==> config.mk <==
export PLATFORM = asap7
export DESIGN_NAME = iterative_muldiv
export DESIGN_NICKNAME = d
export VERILOG_FILES = /design/src/rtl/iterative_muldiv.sv
export SDC_FILE = /design/constraint.sdc
export NUM_CORES = 1
export LEC_CHECK = 0
export BUFFER_PORTS_ARGS = -buffer_cell BUFx2_ASAP7_75t_R
export CAP_MARGIN = 20
export CELL_PAD_IN_SITES_DETAIL_PLACEMENT = 1
export CELL_PAD_IN_SITES_GLOBAL_PLACEMENT = 2
export CORE_AREA = 2 2 34.2 34.4
export CORNER = BC
export CTS_CLUSTER_SIZE = 14
export DETAILED_ROUTE_END_ITERATION = 16
export DIE_AREA = 0 0 36.2 36.4
export GPL_TIMING_DRIVEN = 1
export PLACE_DENSITY_LB_ADDON = 0.15
export SLEW_MARGIN = 20
export SYNTH_ARGS = -nofsm -noshare
export SYNTH_HDL_FRONTEND = slang
export SYNTH_SLANG_ARGS = --single-unit
==> constraint.sdc <==
# times in ps, capacitances in fF
create_clock -name clk -period 305 [get_ports clk]
set_input_delay 0 -clock clk [delete_from_list [all_inputs] [get_ports clk]]
set_output_delay 0 -clock clk [all_outputs]
set_load 3 [all_outputs]
==> src/rtl/iterative_muldiv.sv <==
`default_nettype none
// ============================================================================
// Module   : iterative_muldiv
// Purpose  : Multi-cycle UMUL/SMUL/UDIV/SDIV unit (shift-add / restoring div).
//            Optional macro MULDIV_EARLY_OUT_EN ends MUL iterations early.
// Revision : 1.0  initial release
// ============================================================================
module iterative_muldiv #(
    parameter int WIDTH  = 32,
    parameter int ADDR_W = 5,
    parameter int CNT_W  = 6
) (
    input  logic              clk,
    input  logic              reset,
    input  logic              start,
    input  logic [1:0]        op,
    input  logic [WIDTH-1:0]  rs1_data,
    input  logic [WIDTH-1:0]  rs2_data,
    input  logic [ADDR_W-1:0] rd,
    output logic              busy,
    output logic              done,
    output logic              div_zero,
    output logic [ADDR_W-1:0] wb_rd,
    output logic [WIDTH-1:0]  wb_data,
    output logic              wb_ld,
    output logic [WIDTH-1:0]  y_out
);

    typedef enum logic [1:0] {
        IDLE = 2'd0,
        RUN  = 2'd1,
        FIX  = 2'd2
    } state_t;

    state_t              state, state_nxt;
    logic [1:0]          op_q;
    logic [ADDR_W-1:0]   rd_q;
    logic                sign_res, sign_rem, dz;
    logic [CNT_W-1:0]    cnt;
    // MUL: acc = partial product, addend = shifted multiplicand, bits = multiplier.
    // DIV: acc[WIDTH-1:0] = remainder, addend[WIDTH-1:0] = divisor, bits = quotient.
    logic [2*WIDTH-1:0]  acc, addend;
    logic [WIDTH-1:0]    bits;

    logic                a_neg, b_neg, start_dz, last_iter;
    logic [WIDTH-1:0]    a_mag, b_mag;
    logic [WIDTH:0]      rem_sh, diff;
    logic [2*WIDTH-1:0]  mul_res;
    logic [WIDTH-1:0]    quo_res, rem_res;

    assign a_neg    = op[0] & rs1_data[WIDTH-1];
    assign b_neg    = op[0] & rs2_data[WIDTH-1];
    assign a_mag    = a_neg ? -rs1_data : rs1_data;
    assign b_mag    = b_neg ? -rs2_data : rs2_data;
    assign start_dz = op[1] && (rs2_data == '0);

    assign rem_sh   = {acc[WIDTH-1:0], bits[WIDTH-1]};
    assign diff     = rem_sh - {1'b0, addend[WIDTH-1:0]};

`ifdef MULDIV_EARLY_OUT_EN
    assign last_iter = (cnt == CNT_W'(WIDTH - 1)) ||
                       (!op_q[1] && ((bits >> 1) == '0));
`else
    assign last_iter = (cnt == CNT_W'(WIDTH - 1));
`endif

    assign mul_res = sign_res ? -acc : acc;
    assign rem_res = sign_rem ? -acc[WIDTH-1:0] : acc[WIDTH-1:0];

    always_comb begin
        quo_res = sign_res ? -bits : bits;
        // Only the most-negative / -1 SDIV case yields a positive quotient with the top bit set.
        if (op_q == 2'b11 && !sign_res && bits[WIDTH-1])
            quo_res = {1'b0, {(WIDTH-1){1'b1}}};
    end

    always_ff @(posedge clk) begin
        if (reset) state <= IDLE;
        else       state <= state_nxt;
    end

    always_comb begin
        state_nxt = state;
        case (state)
            IDLE:    if (start) state_nxt = start_dz ? FIX : RUN;
            RUN:     if (last_iter) state_nxt = FIX;
            FIX:     state_nxt = IDLE;
            default: state_nxt = IDLE;
        endcase
    end

    assign busy = (state != IDLE);

    always_ff @(posedge clk) begin
        if (reset) begin
            op_q     <= '0;
            rd_q     <= '0;
            sign_res <= 1'b0;
            sign_rem <= 1'b0;
            dz       <= 1'b0;
            cnt      <= '0;
            acc      <= '0;
            addend   <= '0;
            bits     <= '0;
            done     <= 1'b0;
            div_zero <= 1'b0;
            wb_ld    <= 1'b0;
            wb_rd    <= '0;
            wb_data  <= '0;
            y_out    <= '0;
        end else begin
            done     <= 1'b0;
            div_zero <= 1'b0;
            wb_ld    <= 1'b0;
            case (state)
                IDLE: begin
                    if (start) begin
                        op_q     <= op;
                        rd_q     <= rd;
                        sign_res <= a_neg ^ b_neg;
                        sign_rem <= a_neg;
                        dz       <= start_dz;
                        cnt      <= '0;
                        if (op[1]) begin
                            acc    <= '0;
                            addend <= {{WIDTH{1'b0}}, b_mag};
                            bits   <= a_mag;
                        end else begin
                            acc    <= '0;
                            addend <= {{WIDTH{1'b0}}, a_mag};
                            bits   <= b_mag;
                        end
                    end
                end
                RUN: begin
                    cnt <= cnt + 1'b1;
                    if (op_q[1]) begin
                        if (!diff[WIDTH]) begin
                            acc[WIDTH-1:0] <= diff[WIDTH-1:0];
                            bits           <= {bits[WIDTH-2:0], 1'b1};
                        end else begin
                            acc[WIDTH-1:0] <= rem_sh[WIDTH-1:0];
                            bits           <= {bits[WIDTH-2:0], 1'b0};
                        end
                    end else begin
                        if (bits[0]) acc <= acc + addend;
                        addend <= addend << 1;
                        bits   <= bits >> 1;
                    end
                end
                FIX: begin
                    done     <= 1'b1;
                    div_zero <= dz;
                    if (!dz) begin
                        wb_rd <= rd_q;
                        wb_ld <= (rd_q != '0);
                        if (op_q[1]) begin
                            wb_data <= quo_res;
                            y_out   <= rem_res;
                        end else begin
                            wb_data <= mul_res[WIDTH-1:0];
                            y_out   <= mul_res[2*WIDTH-1:WIDTH];
                        end
                    end
                end
                default: ;
            endcase
        end
    end

endmodule
`default_nettype wire

======== Yosys cells after proc, flatten, opt, wreduce, memory -nomap -nowiden ========
Cells that the tools add are included.
storage, ports and cells
  input bits .............................. 74
  flip-flop bits (word level) ............. 250
  logic and storage cells ................. 87
  output and inout port bits .............. 73
cells by class
  add/subtract/negate cells ............... 8
  equality and inequality tests ........... 9
  reductions and logical operators ........ 18
  multiplexer cells ....................... 30
  bitwise logic cells ..................... 5
operators with widths
  cell                                                  count
  2-to-1 mux 32 bit                                     14
  2-to-1 mux 64 bit                                     5
  one-hot mux 64 bit (2 select lines)                   2
  negation 32 bit                                       4
  adder 64 bit                                          1
  negation 64 bit                                       1
  one-hot mux 32 bit (2 select lines)                   1
  subtractor 33 x 32 -> 33 bit                          1
  logical NOT 32 bit                                    1
  one-hot mux 6 bit (2 select lines)                    1
  inequality test 2 bit (second input constant)         4
  AND reduction 2 bit                                   4
  adder 6 x 1 -> 6 bit (second input constant)          1
  equality test 6 x 5 -> 1 bit (second input constant)  1
  2-to-1 mux 2 bit                                      3
  2-to-1 mux 6 bit                                      1
  AND reduction 3 bit                                   2
  nonzero test 5 bit                                    1
  equality test 2 bit (second input constant)           2
  one-hot mux 2 bit (2 select lines)                    1
  AND reduction 4 bit                                   1
  nonzero test 2 bit                                    2
  logical AND 1 bit                                     3
  inequality test 3 bit (second input constant)         1
  other kinds (9)                                       12

======== Longest topological paths before layout ========
  depth in word-level cells ............... 5
  depth in mapped cells ................... 14

======== Least setup slack after synthesis ========
Ideal clock, no wire load.
  path type ............................... flip-flop to flip-flop
  start point ............................. register acc[0]
  end point ............................... register acc[48]
  period minus slack after synthesis ...... 349.1 ps
  cell stages (with the launch flop) ...... 14
  library setup time ...................... 15.2 ps
  slack ................................... -44.1 ps
  required time ........................... 289.8 ps
  data arrival time ....................... 334.0 ps
  path buffers ............................ 1
  path through ............................ DFFHQNx1 -> BUFx2 -> NOR2x1 -> FAx1 -> MAJx2 -> OA21x2 -> OA31x2 -> OA211x2 -> OA211x2 -> OA221x2 -> OA21x2 -> XOR2x2 -> AND3x1 -> OA31x2
between the ends
  word-level cells in the longest chain between the ends .. 4
RTL lines
  element                              line  text
  start, declared                      42    logic [2*WIDTH-1:0] acc, addend;
  start signal, assigned by index      139   acc[WIDTH-1:0] <= diff[WIDTH-1:0];
  start signal, assigned by index      142   acc[WIDTH-1:0] <= rem_sh[WIDTH-1:0];
  start signal, assigned               146   if (bits[0]) acc <= acc + addend;
  adder 64 bit                         146
  2-to-1 mux 64 bit                    146
  2-to-1 mux 32 bit                    137   if (op_q[1]) begin
  one-hot mux 64 bit (2 select lines)  115   case (state)
Every way passes these cells. The select of a mux whose other input is x is not followed.
A chain may end at the register's enable or synchronous reset.

======== Final worst setup path ========
  start point ............................. register addend[0]
  end point ............................... register acc[13]
between the ends
  word-level cells in the longest chain between the ends .. 4
  elaborated cells between the ends (all ways) .. 6
  classes of those cells .................. add/sub (2); mux (4)
RTL lines
  element                                                              line      text
  start, declared                                                      42
  start signal, assigned                                               126       addend <= {{WIDTH{1'b0}}, b_mag};
  start signal, assigned                                               130       addend <= {{WIDTH{1'b0}}, a_mag};
  start signal, assigned                                               147       addend <= addend << 1;
  adder 64 bit / subtractor 33 x 32 -> 33 bit (equally long branches)  146, 58
  2-to-1 mux 64 bit / 2-to-1 mux 32 bit (equally long branches)        146, 138
  2-to-1 mux 32 bit *                                                  137
  one-hot mux 64 bit (2 select lines) *                                115
Every way passes the cells marked *; elsewhere a longest branch is shown, timed or not. The select of a mux whose other input is x is not followed.

==> out/metrics.yaml <==
routing:
  drc_errors: 0
  routed_via_density: 8.18
  drt-m2-wl_mm: 5.44
  drt_iter0_drc: 805
  wl_m4_microns: 973
  ant_nets: 0
  wl_per_cell_microns: 3.33
  wl_m3_mm: 7.10
  vias: 33900
  drt-pass1-iter-count: 5
  drt-total-wl_mm: 13.8
clocking:
  clock-sinks: 250
  cts_buffers: 21
  cts_buffer_depth: 3
  htreeDepth: 1
  clock_latency_ps: 75
  root_buffer: "BUFx8"
  clkTransAtPathRegs_ps: 12
  cts_tree: "built"
worst_setup_path:
  end_kind: "register"
  cpMaxStageDelayCell: "DFFHQNx2"
  worstPathRequired_ps: 363
  path_cells: "INVx3 -> AND2x4 -> FAx1 -> MAJx2 -> MAJx2 -> AO21x2 -> AO211x2 -> AO211x2 -> XNOR2x2 -> BUFx6f -> OA211x2 -> OR3x1 -> OAI21x1"
  crit_buf_inv: 2
  slowest_delay_ps: 50
  cp_max_fo: 7
  start_kind: "register"
  crit_family: "compound AO/OA/AOI/OAI gates"
  crit_type: "register to register"
  arrival_ps: 391
floorplan:
  die-width_microns: 36.2
  fp.dieH_microns: 36.4
  fp.dieArea_sq_um: 1320
  initial_utilization: 0.369
  boundaryPins: 147
  rows: 119
  core_sq_um: 1030
timing:
  min_period_over_period: 1.09
  setup_ws_ps: -28.0
  fmax_mhz: 3000
  slew_viol_final: 0
  rsz0062_at_grt: "true"
  maxSlewHeadroom: 0.327
  setup_violations: 95
  fin_skew_ps: 9.19
  worst_slew_pin_slew_ps: 215
  hold_viol: 0
  whs_ps: 5.60
  period_needed_ps: 333
yosys:
  syn_nets: 3283
  ys_warn_count: 1
  synth_cells: 3207
  netlist_area_sq_um: 381
  ys.flop_type: "DFFHQNx1"
  ys_ff_latch: 250
  syn_avg_cell_area_sq_um: 0.119
  ys_seq_area_frac: 0.192
  yosysUniqueCellTypes: 45
  postSynth.asyncResetShare: 0
pwr:
  p_leak_nw: 359
  power_switching_mw: 1.69
  power_frac_comb: 0.477
  clockPowerShare: 0.236
  seq_power_share: 0.287
  p_total_mw: 4.93
  switching_share: 0.343
  internal-power_mw: 3.24
  p_per_area_nw_per_um2: 10800
  ir_worst_vdd_uv: 7290
layout:
  layout-drive-gt1-share: 0.560
  antenna_cells: 0
  layout_common_cells: "455 x BUFx3, 392 x BUFx2, 294 x AO21x1, 244 x DFFHQNx1, 243 x AND2x2"
  final_nets: 3919
  final_common_cell: "BUFx3"
  area_growth_syn_to_layout_pct: 20.1
grt:
  grt-ovfl-total: 0
  track_usage: 0.120
  grt_pass1_wl_mm: 19.5
  grt_start_max_net_pins: 86
  grt_pass1_vias: 30700
min_path:
  hold_class: "primary input to register"
run_status:
  violations: "negative setup slack"
  status: "finished, violations left"
place:
  port-buffer-count: 146
  post-place-ws_ps: -33.1
  place_congestion: 0.628
  dp_hpwl_mm: 10.9
job:
  drv_cap: 0
[path summary, 6_finish.rpt]
path	to	cells after the start	slack (ps)	from
worst max-delay path	acc[13]	13	-28	addend[0]
worst min-delay path	bits[6]	5	6	op[1]
worst max register to register	acc[13]	13	-28	addend[0]
worst min register to register	y_out[15]	1	41	y_out[15]
[worst register-to-register path, stage by stage (launching register included)]
cell	delay, ps
DFFHQNx2	50
INVx3	8
AND2x4	15
FAx1	19
MAJx2	23
MAJx2	19
AO21x2	18
AO211x2	25
AO211x2	24
XNOR2x2	34
BUFx6f	22
OA211x2	30
OR3x1	23
OAI21x1	6
[metrics by stage]
stage	instance area, sq um	instances	TNS (ps)	utilization
4_1_cts	454	4130	-1016	0.439
5_1_grt	457	4151	-1741	0.443
6_report	457	4151	-1295	0.443
3_3_place_gp	424	3840	-953	0.411
3_5_place_dp	424	3840	-1136	0.411
2_1_floorplan	382	3207	-493	-
[repair_timing]
action | in CTS | in global routing
hold buffers | 237 | 0
cloned | 1 | 1
hold endpoints to repair | 113 | 0
resized for setup | 59 | 31
pin swaps | 64 | 47
setup endpoints to repair | 89 | 104
setup buffers | 21 | 25
[cell families after synthesis]
group,after synthesis,share of synthesized area
AND/OR/NAND/NOR,989,0.237
XOR/XNOR,361,0.152
buffers and inverters,507,0.0822
flip-flops,250,0.192
AO/OA/AOI/OAI,1030,0.312
adder cells (fa/ha/maj),70,0.0245
[cell type report]
cell class,instances,area [sq um]
Clock buffer,32,7.14
Clock inverter,1,0.146
Fill cell,6826,575
Inverter,209,9.27
Multi-Input combinational cell,2450,280
Sequential cell,250,73.0
Tap cell,298,8.69
Timing Repair Buffer,911,78.8
[layer usage]
layer	vias up	share of wire	global-route usage
M3	1570	0.51	0.264
M4	184	0.070	0.0211
M1	12500	-	-
M7	-	0	0
M6	0	0	0
M5	0	0.022	0.0180
M2	19700	0.39	0.272
[Yosys cell counts (all sizes together) (5+ instances only)]
| cell | n | share of area |
|---|---|---|
| AO32 | 12 | 0.0037 |
| AND2 | 251 | 0.058 |
| AOI22 | 8 | 0.0031 |
| NAND3 | 6 | 0.0025 |
| XOR2 | 112 | 0.047 |
| OR4 | 32 | 0.0086 |
| OR3 | 112 | 0.026 |
| AND3 | 93 | 0.021 |
| AOI211 | 32 | 0.015 |
| OA31 | 9 | 0.0052 |
| OAI21 | 67 | 0.021 |
| OAI22 | 63 | 0.024 |
| NOR2 | 117 | 0.027 |
| AND5 | 19 | 0.0067 |
| OA22 | 22 | 0.0084 |
| AND4 | 69 | 0.019 |
| BUF | 298 | 0.058 |
| XNOR2 | 249 | 0.11 |
| AO211 | 5 | 0.0031 |
| OA211 | 160 | 0.049 |
| OA21 | 172 | 0.046 |
| AO221 | 86 | 0.033 |
| MAJ | 68 | 0.023 |
| NOR3 | 9 | 0.0038 |
| AOI21 | 56 | 0.017 |
| NAND2 | 178 | 0.041 |
| INV | 209 | 0.024 |
| OR2 | 99 | 0.023 |
| AO22 | 18 | 0.0062 |
| AO21 | 306 | 0.070 |
| DFFHQN | 250 | 0.19 |
[registers in the layout, summed over array words and instances, names as in the netlist, 2 cells and up]
| register | cells |
|---|---|
| addend | 64 |
| bits | 32 |
| state | 2 |
| rd_q | 5 |
| wb_rd | 5 |
| y_out | 32 |
| cnt | 6 |
| wb_data | 32 |
| op_q | 2 |
| acc | 64 |
[power by group through the flow]
stage	clock, mW	combinational (mW)	sequential, mW
2_1_floorplan	0	1.54	1.42
3_3_place_gp	0	2.05	1.45
3_5_place_dp	0	2.06	1.45
4_1_cts	1.18	2.25	1.41
5_1_grt	1.21	2.41	1.42
6_report	1.16	2.35	1.41
Note: power is estimated with default switching activity, not from simulation.
